## src/rtl/spi_regs_pkg.sv

```systemverilog
// Shared definitions for the SPI register bank and other SPI byte-interface clients.
// Holds the FSM state encoding and the command byte layout.
package spi_regs_pkg;

  typedef enum logic [1:0] {
    ST_IDLE = 2'd0,
    ST_CMD  = 2'd1,
    ST_DATA = 2'd2
  } state_t;

  // Command byte: bit 7 selects write (1) or read (0), bits 6:0 are the start address.
  localparam int CMD_BIT = 7;
  localparam int ADDR_W  = 7;

  function automatic logic [ADDR_W-1:0] cmd_addr(input logic [7:0] b);
    return b[ADDR_W-1:0];
  endfunction

endpackage

```

## src/rtl/edge_detect_rise.sv

```systemverilog
// Rising-edge detector on a level input using a two-flop history register.
// o_rise is high for one cycle when the history reads 2'b01 (older=0, newer=1).
module edge_detect_rise (
  input  logic i_clk,
  input  logic i_rst_n,
  input  logic i_level,
  output logic o_rise
);

  logic [1:0] r_hist;

  always_ff @(posedge i_clk or negedge i_rst_n) begin
    if (!i_rst_n) begin
      r_hist <= 2'b00;
    end else begin
      r_hist <= {r_hist[0], i_level};
    end
  end

  assign o_rise = (r_hist == 2'b01);

endmodule

```

## src/rtl/spi_reg_bank.sv

```systemverilog
// Register bank behind an SPI slave byte interface: a command byte selects read/write
// and a start address, following bytes burst through an auto-incrementing pointer.
module spi_reg_bank
  import spi_regs_pkg::*;
#(
  parameter int                      NUM_REGS   = 8,
  parameter logic [7:0]              FW_VERSION = 8'hC2,
  parameter logic [NUM_REGS-1:0]     RW_MASK    = NUM_REGS'(8'b0000_0010),
  parameter logic [NUM_REGS*8-1:0]   RESET_VALS = '0
) (
  input  logic                    clk_core,
  input  logic                    reset_n,
  input  logic                    transaction_begin,
  input  logic                    rx_byte_available,
  input  logic [7:0]              rx_byte,
  output logic [7:0]              tx_byte,
  input  logic [NUM_REGS*8-1:0]   reg_in,
  output logic [NUM_REGS*8-1:0]   reg_out,
  output logic [NUM_REGS-1:0]     wr_pulse,
  output logic                    wr_err,
  output state_t                  dbg_state
);

  // Register 0 is always the read-only version byte, whatever RW_MASK says.
  localparam logic [NUM_REGS-1:0] RW_EFF = RW_MASK & ~NUM_REGS'(1);

  state_t              r_state;
  logic                r_cmd;
  logic [ADDR_W-1:0]   r_ptr;
  logic [7:0]          r_tx;
  logic [NUM_REGS-1:0] r_wr_pulse;
  logic                r_wr_err;

  logic                  w_rx_edge;
  logic [ADDR_W-1:0]     w_rd_addr;
  logic [7:0]            w_rd_data;
  logic                  w_ptr_rw;
  logic [NUM_REGS-1:0]   w_wr_vec;
  logic [NUM_REGS*8-1:0] w_reg_q;
  logic                  w_unused_reg_in;

  // The spi_slave holds rx_byte stable while rx_byte_available is high; a new byte is
  // flagged by a 0->1 transition, and no back-pressure exists on this interface.
  edge_detect_rise u_rx_edge (
    .i_clk   (clk_core),
    .i_rst_n (reset_n),
    .i_level (rx_byte_available),
    .o_rise  (w_rx_edge)
  );

  // In CMD the byte being received is itself the address; in DATA the pointer is used.
  always_comb begin
    w_rd_addr = (r_state == ST_CMD) ? cmd_addr(rx_byte) : r_ptr;
  end

  always_comb begin
    w_rd_data = 8'h00;
    w_ptr_rw  = 1'b0;
    for (int i = 0; i < NUM_REGS; i++) begin
      if (w_rd_addr == ADDR_W'(i)) begin
        if (i == 0) begin
          w_rd_data = FW_VERSION;
        end else if (RW_EFF[i]) begin
          w_rd_data = w_reg_q[i*8 +: 8];
        end else begin
          w_rd_data = reg_in[i*8 +: 8];
        end
      end
      if ((r_ptr == ADDR_W'(i)) && RW_EFF[i]) begin
        w_ptr_rw = 1'b1;
      end
    end
  end

  always_comb begin
    w_wr_vec = '0;
    if ((r_state == ST_DATA) && r_cmd && w_rx_edge && !transaction_begin && w_ptr_rw) begin
      for (int i = 0; i < NUM_REGS; i++) begin
        w_wr_vec[i] = (r_ptr == ADDR_W'(i));
      end
    end
  end

  for (genvar g = 0; g < NUM_REGS; g++) begin : g_reg
    if (RW_EFF[g]) begin : g_rw
      logic [7:0] r_val;
      always_ff @(posedge clk_core or negedge reset_n) begin
        if (!reset_n) begin
          r_val <= RESET_VALS[g*8 +: 8];
        end else if (w_wr_vec[g]) begin
          r_val <= rx_byte;
        end
      end
      assign w_reg_q[g*8 +: 8] = r_val;
    end else begin : g_ro
      assign w_reg_q[g*8 +: 8] = 8'h00;
    end
  end

  always_ff @(posedge clk_core or negedge reset_n) begin
    if (!reset_n) begin
      r_state    <= ST_IDLE;
      r_cmd      <= 1'b0;
      r_ptr      <= '0;
      r_tx       <= 8'h00;
      r_wr_pulse <= '0;
      r_wr_err   <= 1'b0;
    end else begin
      r_wr_pulse <= w_wr_vec;
      if (transaction_begin) begin
        // A new slave-select always wins over a byte arriving in the same cycle.
        r_state <= ST_CMD;
        r_tx    <= 8'h00;
      end else if (w_rx_edge) begin
        case (r_state)
          ST_CMD: begin
            r_cmd   <= rx_byte[CMD_BIT];
            r_state <= ST_DATA;
            if (rx_byte[CMD_BIT]) begin
              r_tx  <= 8'h00;
              r_ptr <= cmd_addr(rx_byte);
            end else begin
              r_tx  <= w_rd_data;
              r_ptr <= cmd_addr(rx_byte) + 1'b1;
            end
          end
          ST_DATA: begin
            r_ptr <= r_ptr + 1'b1;
            if (r_cmd) begin
              if (!w_ptr_rw) begin
                r_wr_err <= 1'b1;
              end
            end else begin
              r_tx <= w_rd_data;
            end
          end
          default: begin
            r_state <= ST_IDLE;
          end
        endcase
      end
    end
  end

  assign w_unused_reg_in = ^reg_in;

  assign tx_byte   = r_tx;
  assign reg_out   = w_reg_q;
  assign wr_pulse  = r_wr_pulse;
  assign wr_err    = r_wr_err;
  assign dbg_state = r_state;

endmodule

```

## config.mk

```make
export PLATFORM = asap7
export DESIGN_NAME = spi_reg_bank
export DESIGN_NICKNAME = d
export VERILOG_FILES = /design/src/rtl/spi_regs_pkg.sv /design/src/rtl/edge_detect_rise.sv /design/src/rtl/spi_reg_bank.sv
export SDC_FILE = /design/constraint.sdc
export NUM_CORES = 1
export LEC_CHECK = 0
export BUFFER_PORTS_ARGS = -buffer_cell BUFx2_ASAP7_75t_R
export CORE_MARGIN = 1.2
export CORE_UTILIZATION = 25
export CORNER = WC
export CTS_BUF_LIST = BUFx8_ASAP7_75t_R
export DETAILED_ROUTE_END_ITERATION = 10
export PLACE_DENSITY = 0.64
export SYNTH_ARGS = -nofsm -noshare
export SYNTH_HDL_FRONTEND = slang
export SYNTH_HIERARCHICAL = 1
export SYNTH_MINIMUM_KEEP_SIZE = 0
export SYNTH_SLANG_ARGS = --single-unit
```

## constraint.sdc

```tcl
# times in ps, capacitances in fF
create_clock -name clk_core -period 430 [get_ports clk_core]
set_input_delay 21.5 -clock clk_core [delete_from_list [all_inputs] [get_ports clk_core]]
set_output_delay 21.5 -clock clk_core [all_outputs]
set_load 0.5 [all_outputs]
```

==> results of run 1 <==
==> stage by stage <==
stage               utilization  cell area, µm²  power (µW)
CTS                       0.345            49.8         187
floorplan                     -            41.5         110
detailed placement        0.331            47.7         127
finish                    0.346            49.9         187
global placement          0.331            47.7         127
global route              0.346            49.9         194
==> where the power goes <==
group	leakage, µW	total, µW	internal [µW]	switching (µW)
logic	0.476	70.4	34.9	35.0
registers	0.0729	59.4	56.3	3.02
clock network	0.0190	57.2	32.5	24.6
==> flip-flops by register name (all words and copies together), names as in the netlist <==
signal / flops
dbg_state: 2
tx_byte: 8
wr_err: 1
r_ptr: 7
r_cmd: 1
wr_pulse: 1
g.g_rw.r_val: 8
u_rx_edge/r_hist: 2
==> worst paths after layout <==
kind / startpoint / endpoint / slack, ps / cells after the start
worst max-delay path: dbg_state[1] / tx_byte[5] / -40 / 8
worst min-delay path: reset_n / tx_byte[3] / 0.8 / 1
worst max register to register: dbg_state[1] / tx_byte[5] / -40 / 8
worst min register to register: u_rx_edge/r_hist[0] / u_rx_edge/r_hist[1] / 82 / 1
max in group asynchronous: reset_n / g_reg[1].g_rw.r_val[4] / 388 / 1
min in group clk_core: rx_byte[0] / g_reg[1].g_rw.r_val[0] / 4 / 2
==> layer usage <==
metal	share of wire	wire, µm	up-vias	GRT usage
M1	-	-	1254	-
M2	0.37	388	1727	0.128
M3	0.44	461	242	0.107
M4	0.098	103	92	0.0182
M5	0.095	100	0	0.0326
M6	0	0	0	0
M7	0	0	-	0
==> logic make-up after synthesis <==
kind of cell	count (synthesis)	share of synthesized area
flip-flops	30	0.305
AO/OA/AOI/OAI	96	0.286
XOR/XNOR	7	0.0301
buffers and inverters	108	0.195
AND/OR/NAND/NOR	71	0.180
other	3	0.00352
==> placed cells by master (no fill, tap or decap), types with 5 or more instances in the layout <==
| cell type | count |
|---|---|
| BUFx2_ASAP7_75t_R | 117 |
| TIELOx1_ASAP7_75t_R | 63 |
| INVx1_ASAP7_75t_R | 33 |
| AO21x1_ASAP7_75t_R | 31 |
| DFFASRHQNx1_ASAP7_75t_R | 30 |
| TIEHIx1_ASAP7_75t_R | 30 |
| OA21x2_ASAP7_75t_R | 20 |
| AO22x1_ASAP7_75t_R | 15 |
| NOR2x1_ASAP7_75t_R | 13 |
| OR3x1_ASAP7_75t_R | 12 |
| AND2x2_ASAP7_75t_R | 10 |
| BUFx3_ASAP7_75t_R | 10 |
| AND3x1_ASAP7_75t_R | 8 |
| NAND2x1_ASAP7_75t_R | 7 |
| AO32x1_ASAP7_75t_R | 7 |
| AND4x1_ASAP7_75t_R | 6 |
| XNOR2x2_ASAP7_75t_R | 5 |
| OA211x2_ASAP7_75t_R | 5 |
| BUFx8_ASAP7_75t_R | 5 |
| BUFx6f_ASAP7_75t_R | 5 |
==> synthesized netlist by cell type (2+ instances only) <==
master                   number
OA22x2_ASAP7_75t_R            2
AO221x1_ASAP7_75t_R           4
DFFASRHQNx1_ASAP7_75t_R      30
AO222x2_ASAP7_75t_R           4
NOR2x1_ASAP7_75t_R           13
NAND2x1_ASAP7_75t_R           8
TIEHIx1_ASAP7_75t_R           2
OR4x1_ASAP7_75t_R             2
AO21x1_ASAP7_75t_R           32
XOR2x2_ASAP7_75t_R            2
OA211x2_ASAP7_75t_R           5
AO22x1_ASAP7_75t_R           16
INVx1_ASAP7_75t_R            33
AND4x1_ASAP7_75t_R            6
AND2x2_ASAP7_75t_R           10
BUFx2_ASAP7_75t_R            68
OR2x2_ASAP7_75t_R             4
AO32x1_ASAP7_75t_R            7
OR3x1_ASAP7_75t_R            12
BUFx3_ASAP7_75t_R             2
OA21x2_ASAP7_75t_R           20
OAI21x1_ASAP7_75t_R           3
XNOR2x2_ASAP7_75t_R           5
AND3x1_ASAP7_75t_R           10
==> area by class of cell <==
class	instances	area (µm²)	area share
clock buffers	5	0.875	0.0175
tie cells	93	4.07	0.0816
flip-flops and latches	30	11.4	0.228
repair buffers	132	10.1	0.203
clock inverters	3	0.190	0.00380
inverters	36	1.74	0.0348
well taps	88	2.57	0.0514
multi-input cells	174	18.9	0.380
==> timing repair <==
action,4_1_cts,5_1_grt
hold buffers,8,0
endpoints found under the setup margin,8,8
pin swaps,10,0
resized for setup,4,2
endpoints found under the hold margin,8,0
setup buffers,2,0
==> results.txt, run 1 <==
----------------------------------------------------
[Detailed routing]
  Via total after detailed routing ... between 3000 and 4000
  Via density per instance ... 5.91
  DRC viols ... 0
  Drt first pass iters ... 3
  Routed wire per std cell ... around 1.9 µm
  Total Routed Length ... roughly 1.1 mm
  Number of antenna-violating nets in the routed design ... 0
  DRT iter0 DRCs ... 91

[Die]
  FP Rows ... 44
  Horizontal extent of the die ... 14.6 µm
  I/O pin count ... 159
  Effective utilization at floorplan ... 0.258
  Die Span Y ... about 15 µm
  Die area ... 213 µm²
  Area inside the core boundary ... 144 µm²

[Worst setup path]
  Crit start category ... register
  Data required time of the critical path ... around 490 ps
  Master of the slowest instance on the critical path ... DFFASRHQNx1_ASAP7_75t_R
  Capturing element type of the critical path ... register
  Cells along the critical path ... BUFx3 -> INVx8 -> OA211x2 -> OR2x2 -> OA211x2 -> AO221x1 -> AO221x1 -> AO222x2
  Worst stage delay on the critical path ... ~90 ps
  Critical path's top delay family ... compound AO/OA/AOI/OAI gates
  Max Fanout on Critical Path ... 6
  Buffering stage count on the worst path with inverters included ... 2
  Worst path arrival time ... 528 ps
  Crit path kind ... reg -> reg

[Clocking]
  Number of buffers between clock root and the deepest sink ... 2
  Number of levels in the clock H-tree ... 2
  Number of buffers created by CTS ... 5
  Buffer type at the clock tree root ... BUFx8_ASAP7_75t_R
  Clock edge transition at the registers on the reported setup and hold paths ... 21 ps
  CTS sink count ... 30
  Clk Latency, worst-skew pair ... 66 ps
  Clock tree from TritonCTS ... done

[Power and ir drop]
  Worst voltage drop across the vdd grid ... 0.00114 V
  Leakage power summed over all cells ... 0.568 µW
  Ratio of total power to cell area ... between 3000 and 4000 nW/µm²

[STA]
  Transition at the pin with the smallest max-transition slack ... 221 ps
  Final setup violation count ... 8
  Relative max-transition margin ... 0.309
  Worst hold slack across all endpoints ... about 0.78 ps
  RSZ-0062 raised after global routing ... true
  Worst-case clock skew ... 2.85 ps
  Slack of the critical path ... -40.5 ps
  Post-Route Setup TNS ... -249 ps
  Maximum clock frequency ... ~2100 MHz
  Final number of max-transition violations ... 0
  Minimum clock period ... 470 ps
  Final Hold Violating Endpoints ... 0
  Post-route clock period utilization ... 1.09

[Placement]
  Count of buffers inserted at the top-level ports ... around 80
  Pre-CTS worst setup slack ... -42.4 ps
  Final GP Congestion ... 0.582
  Instance count after placement with tap cells included ... 543
  Estimated wirelength of the detail-placed design ... ~900 µm

[Outcome]
  Result of the run ... complete, but fails checks
  Violated checks ... negative setup slack

[Synth]
  Count of mapped cells out of synthesis ... 315
  Share of async-settable or async-resettable flops after synthesis ... 1.00
  Biggest area contributors in the synthesized netlist ... DFFASRHQNx1_ASAP7_75t_R 31%, BUFx2_ASAP7_75t_R 13%, AO21x1_ASAP7_75t_R 7.5%
  Top-area cell type share of the netlist area ... 0.305
  Number of distinct library cells after synthesis ... 39
  Number of warning messages in the yosys log ... 33
  Post-synthesis area per instance ... 0.118 µm²
  Top flip-flop cell by instance count after synthesis ... DFFASRHQNx1_ASAP7_75t_R
  Register area share after synthesis ... 0.305
  Yosys top cell by area ... DFFASRHQNx1_ASAP7_75t_R
  Mapped Area ... 37.3 µm²
  Flip-flop and latch count after synthesis ... 30

[Hold path]
  Classification of the worst-slack hold path ... in -> async

[Global route]
  Largest net degree at the start of global routing ... 31
  Wire length of the first global-routing pass ... 1.58 mm
  GRT Overall Usage ... 0.0583
  Via count of the first global-routing pass ... about 3300
  Grt total ovfl ... 0

[Layout]
  Filler cell count in the final layout ... 756
  Diode count ... 0
  Final net count ... 548
  Fraction of layout cells with a size suffix above 1 ... 0.431
  Final cell count without fillers ... around 560
  Area growth from synthesis to layout ... 33.8%

[Job]
  Number of maximum-capacitance constraint violations ... 0

----------------------------------------------------
No activity file was read; power rests on OpenSTA's default activity.
==> run 2: changes to the inputs <==
CELL_PAD_IN_SITES_DETAIL_PLACEMENT = 0   (was default)
CELL_PAD_IN_SITES_GLOBAL_PLACEMENT = 1   (was default)
PLACE_DENSITY = 0.79   (was 0.64)
==> run 2 against run 1 <==
  * The run still ends with negative setup slack unresolved
  * Via count increased by 2.8%
  * Sequential power about the same
  * Utilization up 0.68 points
  * Sequential share of layout area decreased by 0.44 points
  * Worst hold slack improved by 0.86 ps
  * Clock power up 11%
  * Routed wire length grew 1.2%
  * Worst setup slack got worse by 5.1 ps
  * Die area unchanged
  * Register-to-register slack got worse by 5 ps
  * Combinational power up 3.3%
  * Largest cell class unchanged
==> results.txt, run 2 (synthesis results as in run 1) <==
----------------------------------------------------
[Die]
  Area inside the core boundary ... 144 µm² (unchanged)
  Die Span Y ... 14.6 µm (unchanged)
  Horizontal extent of the die ... 14.6 µm (unchanged)
  Effective utilization at floorplan ... 0.258 (unchanged)
  FP Rows ... 44 (unchanged)
  Die area ... 213 µm² (unchanged)
  I/O pin count ... 159 (unchanged)

[Detailed routing]
  Routed wire length on M4 ... 115 µm (+12%)
  DRT M2 WL ... 399 µm (+2.8%)
  DRT iter0 DRCs ... 78 (-14%)
  Amount of wire on M3 after detailed routing ... 454 µm (-1.5%)
  Total Routed Length ... 1.07 mm (+1.2%)
  Via density per instance ... 6.00 (+1.5%)
  Via total after detailed routing ... 3408 (+2.8%)
  Number of antenna-violating nets in the routed design ... 0 (unchanged)
  DRC viols ... 0 (unchanged)
  Drt first pass iters ... 4 (+1)
  Routed wire per std cell ... 1.88 µm (about the same)

[Global route]
  GRT Overall Usage ... 0.0589 (+0.000647)
  Wire length of the first global-routing pass ... 1.61 mm (+1.5%)
  Via count of the first global-routing pass ... 3327 (+2.3%)
  Largest net degree at the start of global routing ... 31 (unchanged)
  Grt total ovfl ... 0 (unchanged)

[Clocking]
  Clk Latency, worst-skew pair ... 66 ps (about the same)
  CTS sink count ... 30 (unchanged)
  Buffer type at the clock tree root ... BUFx8_ASAP7_75t_R
  Number of buffers created by CTS ... 5 (unchanged)
  Number of levels in the clock H-tree ... 2 (unchanged)
  Clock tree from TritonCTS ... done
  Clock edge transition at the registers on the reported setup and hold paths ... 22 ps (about the same)
  Number of buffers between clock root and the deepest sink ... 2 (unchanged)

[STA]
  Final number of max-transition violations ... 0 (unchanged)
  Slack of the critical path ... -45.5 ps (-5.07 ps)
  Post-route clock period utilization ... 1.11 (+0.0118)
  Final setup violation count ... 8 (unchanged)
  Minimum clock period ... 476 ps (+5.07 ps)
  RSZ-0062 raised after global routing ... true
  Worst-case clock skew ... 2.84 ps (-0.0138 ps)
  Post-Route Setup TNS ... -265 ps (-15.5 ps)
  Maximum clock frequency ... 2100 MHz (-1.1%)
  Relative max-transition margin ... 0.344 (+0.0351)
  Transition at the pin with the smallest max-transition slack ... 210 ps (-11.2 ps)
  Final Hold Violating Endpoints ... 0 (unchanged)

[Hold path]
  Classification of the worst-slack hold path ... in -> reg

[Layout]
  Footprint of the multi-input gates ... 19.2 µm² (+1.2%)
  Filler cell count in the final layout ... 729 (-3.6%)
  Leading cell types in the layout, fill and taps excluded ... 124 x BUFx2_ASAP7_75t_R, 63 x TIELOx1_ASAP7_75t_R, 33 x INVx1_ASAP7_75t_R, 31 x AO21x1_ASAP7_75t_R
  Area occupied by registers ... 11.4 µm² (unchanged)
  Diode count ... 0 (unchanged)
  Total non-filler cell area in the finished layout ... 50.9 µm² (+2.0%)
  Final cell count without fillers ... 568 (+1.2%)
  Fraction of layout cells with a size suffix above 1 ... 0.440 (+0.00829)
  Area growth from synthesis to layout ... 36.5%
  Most frequent standard cell in the layout excluding fill and tap cells ... BUFx2_ASAP7_75t_R
  Final net count ... 555 (+1.3%)

[Power and ir drop]
  Ratio of total power to cell area ... 3840 nW/µm² (+2.6%)
  Combinational share of power ... 0.372 (-0.004)
  Internal Pwr Total ... 131 µW (+6.0%)
  Leakage power summed over all cells ... 0.591 µW (+4.0%)
  Flop pwr share ... 0.303 (-0.015)
  Worst voltage drop across the vdd grid ... 0.00133 V (+17%)
  Overall Power ... 195 µW (+4.6%)
  Switching power summed over all nets ... 63.8 µW (+1.8%)
  Switching Fraction ... 0.326 (-0.00886)
  Power share of the clock group ... 0.325 (+0.019)

[Worst setup path]
  Data required time of the critical path ... 488 ps (about the same)
  Master of the slowest instance on the critical path ... DFFASRHQNx1_ASAP7_75t_R
  Worst stage delay on the critical path ... 94 ps (+5 ps)
  Cells along the critical path ... BUFx6f -> INVx8 -> OA211x2 -> OR2x2 -> OA211x2 -> AO221x1 -> AO221x1 -> AO222x2
  Worst path arrival time ... 533 ps (+5 ps)
  Crit path kind ... reg -> reg
  Crit start category ... register
  Max Fanout on Critical Path ... 7 (+1)
  Capturing element type of the critical path ... register

[Placement]
  Instance count after placement with tap cells included ... 543 (unchanged)
  Estimated wirelength of the detail-placed design ... 904 µm (+0.92%)
  Final GP Congestion ... 0.575 (-1.2%)
  Count of buffers inserted at the top-level ports ... 79 (unchanged)
  Dpl cell area ... 47.8 µm² (about the same)
  Pre-CTS worst setup slack ... -47.7 ps (-5.31 ps)

[Outcome]
  Result of the run ... complete, but fails checks
  Violated checks ... negative setup slack

[Job]
  Number of maximum-capacitance constraint violations ... 0 (unchanged)

----------------------------------------------------
## run 2: what timing repair did
item / CTS / global route
pin swaps: 4 / 11
endpoints found under the setup margin: 8 / 8
hold buffers: 7 / 0
gates resized for setup: 4 / 2
gates cloned: 0 / 0
endpoints found under the hold margin: 8 / 0
setup buffers: 7 / 3
## run 2: path summary, 6_finish.rpt
path                                                to           startpoint  slack [ps]  depth (start not counted)
worst max-delay path                        tx_byte[5]         dbg_state[1]         -46                          8
worst min-delay path            g_reg[1].g_rw.r_val[2]           rx_byte[2]           2                          2
worst max register to register              tx_byte[5]         dbg_state[1]         -46                          8
worst min register to register     u_rx_edge/r_hist[1]  u_rx_edge/r_hist[0]          82                          1
max in group asynchronous                 dbg_state[0]              reset_n         367                          2
min in group asynchronous                   tx_byte[4]              reset_n          19                          2
## run 2: critical path: cells and delay by family, from the launching register on
| family | cells | cell delay (ps) |
|---|---|---|
| AOI/OAI and AO/OA | 5 | 280 |
| buffers and inverters | 2 | 52 |
| and+or+nand+nor | 1 | 39 |
| DFF | 1 | 94 |
## run 2: metrics by stage
step                hold WS [ps]  utilization
finish                      1.63        0.352
global route                1.15        0.352
CTS                         1.24        0.349
detailed placement          28.7        0.331
global placement            28.8        0.331
floorplan                  -6.75            -
## run 2: power by group through the flow
stage	combinational (µW)	sequential, µW	clock [µW]
floorplan	47.4	63.0	0
global placement	66.4	60.4	0
detailed placement	66.9	60.4	0
CTS	70.6	59.4	64.0
global route	76.3	59.6	66.1
finish	72.7	59.3	63.5
## run 2: per-layer routing
metal | global-route usage | share of wire | vias up
M7 | 0 | 0 | -
M6 | 0 | 0 | 0
M5 | 0.0311 | 0.092 | 0
M4 | 0.0182 | 0.11 | 87
M3 | 0.109 | 0.43 | 288
M2 | 0.130 | 0.37 | 1765
M1 | - | - | 1268
## run 2: cell type report
cell class / instances / share of cell area
clock buffer: 6 / 0.0206
clock inverter: 2 / 0.00287
inverter: 36 / 0.0341
multi-input combinational: 174 / 0.377
sequential: 30 / 0.224
tap: 88 / 0.0505
tie: 93 / 0.0800
timing repair buffer: 139 / 0.212
==> run 3: changes to the inputs <==
ABC_AREA = 1   (was default)
PLACE_DENSITY = 0.77   (was 0.79)
==> run 3 against run 2 <==
  * The flow still finishes with violations (negative setup slack)
  * Sequential power fell by 8.6%
  * Register-to-register slack improved by 16 ps
  * First-iteration DRC count fell by 37%
  * Critical path type unchanged
  * Synthesized cell count up 19%
  * Clock power up 0.9%
  * Critical path depth is 5 higher
==> results.txt, run 3 <==
----------------------------------------------------
[Worst setup path]
  Path depth of the worst reg2reg path ... 13 (+5)
  Buffering stage count on the worst path with inverters included ... 4 (+2)
  End of the worst register-to-register path ... tx_byte[4]
  Critical path's top delay family ... simple AND/OR/NAND/NOR gates
  Crit path kind ... reg -> reg
  Startpoint of the lowest-slack register-to-register path ... dbg_state[0]
  Max Fanout on Critical Path ... 6 (-1)
  Master of the slowest instance on the critical path ... DFFASRHQNx1_ASAP7_75t_R
  Crit start category ... register
  Reg2Reg Setup Slack ... -30 ps (+16 ps)
  Termination of the worst setup path ... tx_byte[4]
  Launch point of the worst path ... dbg_state[0]
  Cell repeated most along the worst path ... NAND2x2_ASAP7_75t_R
  Data required time of the critical path ... 468 ps (-19 ps)
  Worst path arrival time ... 498 ps (-35 ps)
  Worst stage delay on the critical path ... 92 ps (-2 ps)
  Critical path depth ... 13 (+5)
  Capturing element type of the critical path ... register
  Cells along the critical path ... BUFx6f -> INVx11 -> NAND2x2 -> INVx3 -> NAND2x2 -> NAND2x2 -> NAND2x2 -> BUFx6f -> NOR3x1 -> NOR2x1 -> NAND3x1 -> AOI21x1 -> OAI21x1

[Detailed routing]
  Routed wire per std cell ... 1.79 µm (-4.6%)
  Number of antenna-violating nets in the routed design ... 0 (unchanged)
  DRT iter0 DRCs ... 49 (-37%)
  Via density per instance ... 5.63 (-6.1%)
  Amount of wire on M3 after detailed routing ... 526 µm (+16%)
  Routed wire length on M4 ... 110 µm (-4.3%)
  DRT M2 WL ... 453 µm (+14%)
  DRC viols ... 0 (unchanged)
  Via total after detailed routing ... 3672 (+7.7%)
  Total Routed Length ... 1.17 mm (+9.5%)
  Drt first pass iters ... 2 (-2)

[STA]
  Maximum clock frequency ... 2170 MHz (+3.4%)
  Worst-case clock skew ... 3.01 ps (+0.171 ps)
  Slack of the critical path ... -29.9 ps (+15.6 ps)
  Worst hold slack across all endpoints ... 6.73 ps (+5.09 ps)
  Relative max-transition margin ... 0.321 (-0.0226)
  Post-Route Setup TNS ... -324 ps (-58.8 ps)
  Transition at the pin with the smallest max-transition slack ... 217 ps (+7.22 ps)
  Post-route clock period utilization ... 1.07 (-0.0364)
  Final number of max-transition violations ... 0 (unchanged)
  Minimum clock period ... 460 ps (-15.6 ps)
  RSZ-0062 raised after global routing ... true
  Final Hold Violating Endpoints ... 0 (unchanged)
  Final setup violation count ... 14 (+6)

[Outcome]
  Violated checks ... negative setup slack
  Result of the run ... complete, but fails checks

[Clocking]
  Clock tree from TritonCTS ... done
  Buffer type at the clock tree root ... BUFx8_ASAP7_75t_R
  Clk Latency, worst-skew pair ... 68 ps (about the same)
  CTS sink count ... 30 (unchanged)
  Number of levels in the clock H-tree ... 2 (unchanged)
  Number of buffers created by CTS ... 5 (unchanged)
  Clock edge transition at the registers on the reported setup and hold paths ... 22 ps (about the same)
  Number of buffers between clock root and the deepest sink ... 2 (unchanged)

[Layout]
  Fraction of layout cells with a size suffix above 1 ... 0.382 (-0.0579)
  Most frequent standard cell in the layout excluding fill and tap cells ... BUFx2_ASAP7_75t_R
  Filler cell count in the final layout ... 858 (+18%)
  Total non-filler cell area in the finished layout ... 58.6 µm² (+15%)
  Area occupied by registers ... 11.4 µm² (unchanged)
  Leading cell types in the layout, fill and taps excluded ... 126 x BUFx2_ASAP7_75t_R, 63 x TIELOx1_ASAP7_75t_R, 45 x INVx1_ASAP7_75t_R, 32 x NAND2x1_ASAP7_75t_R, 32 x OAI21x1_ASAP7_75t_R
  Final net count ... 633 (+14%)
  Diode count ... 0 (unchanged)
  Footprint of the multi-input gates ... 23.5 µm² (+23%)
  Area growth from synthesis to layout ... 37.7%

[Power and ir drop]
  Ratio of total power to cell area ... 3510 nW/µm² (-8.7%)
  Overall Power ... 206 µW (+5.2%)
  Leakage power summed over all cells ... 0.692 µW (+17%)
  Worst voltage drop across the vdd grid ... 0.00136 V (+2.2%)

[Global route]
  Largest net degree at the start of global routing ... 31 (unchanged)
  Wire length of the first global-routing pass ... 1.84 mm (+14%)
  Via count of the first global-routing pass ... 3586 (+7.8%)
  GRT Overall Usage ... 0.0594 (+0.000541)
  Grt total ovfl ... 0 (unchanged)

[Die]
  Area inside the core boundary ... 164 µm² (+14%)
  Die area ... 239 µm² (+12%)
  I/O pin count ... 159 (unchanged)
  Effective utilization at floorplan ... 0.259 (+0.000775)
  Die Span Y ... 15.5 µm (+5.8%)
  Horizontal extent of the die ... 15.5 µm (+5.8%)
  FP Rows ... 47 (+6.8%)

[Hold path]
  Classification of the worst-slack hold path ... in -> reg

[Synth]
  Biggest area contributors in the synthesized netlist ... DFFASRHQNx1_ASAP7_75t_R 27%, BUFx2_ASAP7_75t_R 12%, OAI21x1_ASAP7_75t_R 8.8%
  Count of mapped cells out of synthesis ... 375 (+19%)
  Most instantiated cells after synthesis ... 68 x BUFx2_ASAP7_75t_R, 48 x INVx1_ASAP7_75t_R, 33 x NAND2x1_ASAP7_75t_R
  Post-synthesis area per instance ... 0.114 µm² (-4.0%)
  Register area share after synthesis ... 0.267 (-0.0381)
  Mapped Area ... 42.6 µm² (+14%)
  Number of distinct library cells after synthesis ... 32 (-18%)
  Share of async-settable or async-resettable flops after synthesis ... 1.00 (unchanged)
  Flip-flop and latch count after synthesis ... 30 (unchanged)
  Top-area cell type share of the netlist area ... 0.267 (-0.0381)
  Top flip-flop cell by instance count after synthesis ... DFFASRHQNx1_ASAP7_75t_R
  Most instantiated library cell after synthesis ... BUFx2_ASAP7_75t_R
  Yosys top cell by area ... DFFASRHQNx1_ASAP7_75t_R
  Number of warning messages in the yosys log ... 33 (unchanged)

[Placement]
  Dpl cell area ... 55.1 µm² (+15%)
  Final GP Congestion ... 0.560 (-2.6%)
  Count of buffers inserted at the top-level ports ... 79 (unchanged)
  Estimated wirelength of the detail-placed design ... 1.00 mm (+11%)

[Job]
  Number of maximum-capacitance constraint violations ... 0 (unchanged)

----------------------------------------------------
==> run 3: layout make-up <==
cell class	instances	area share
Timing Repair Buffer	155	0.216
Inverter	58	0.0525
Sequential cell	30	0.194
Multi-Input combinational cell	214	0.401
Tie cell	93	0.0694
Tap cell	94	0.0468
Clock buffer	6	0.0179
Clock inverter	2	0.00249
==> run 3: per-layer routing <==
layer	track usage	up-vias	share of wire
M6	0	0	0
M1	-	1419	-
M2	0.132	1898	0.39
M3	0.113	277	0.45
M5	0.0238	0	0.067
M7	0	-	0
M4	0.0213	78	0.094
==> run 3: worst register-to-register path, stage by stage (launching register included) <==
cell and delay (ps):
DFFASRHQNx1_ASAP7_75t_R 92, BUFx6f_ASAP7_75t_R 42, INVx11_ASAP7_75t_R 13, NAND2x2_ASAP7_75t_R 21, INVx3_ASAP7_75t_R 20, NAND2x2_ASAP7_75t_R 16, NAND2x2_ASAP7_75t_R 40, NAND2x2_ASAP7_75t_R 37
BUFx6f_ASAP7_75t_R 40, NOR3x1_ASAP7_75t_R 20, NOR2x1_ASAP7_75t_R 23, NAND3x1_ASAP7_75t_R 29, AOI21x1_ASAP7_75t_R 19, OAI21x1_ASAP7_75t_R 18
==> run 3: worst min-delay path by stage <==
stage,start,endpoint,depth (start not counted),slack [ps]
after floorplan,reset_n,dbg_state[0],0,-7
after global placement,rx_byte_available,u_rx_edge/r_hist[0],1,29
after detailed placement,rx_byte_available,u_rx_edge/r_hist[0],1,29
after CTS,rx_byte[5],r_ptr[5],3,6
after global routing,rx_byte_available,u_rx_edge/r_hist[0],3,7
final,rx_byte[5],r_ptr[5],3,7
==> run 3: repair_timing <==
item                       4_1_cts  5_1_grt
setup buffers                    1       12
setup endpoints to repair       23       21
gates resized for setup         14        8
hold endpoints to repair        18        0
pin swaps                        7       14
hold buffers                     9        0
==> run 3: metrics by stage <==
stage | utilization | std cells | worst slack, ps
finish | 0.356 | 652 | -29.9
global route | 0.356 | 652 | -50.6
CTS | 0.349 | 640 | -33.2
detailed placement | 0.335 | 623 | -44.3
global placement | 0.335 | 623 | -36.1
floorplan | - | 465 | -45.4
==> run 3: cell families after synthesis <==
family                 share of synthesized area
AO/OA/AOI/OAI                              0.249
XOR/XNOR                                 0.00377
buffers and inverters                      0.193
flip-flops                                 0.267
other                                    0.00308
AND/OR/NAND/NOR                            0.283
==> run 3: power breakdown <==
part	switching, µW	internal (µW)	leakage [µW]
clock network	25.7	38.3	0.0219
registers	3.31	50.8	0.0623
logic	47.7	39.1	0.608
total	76.8	128	0.692
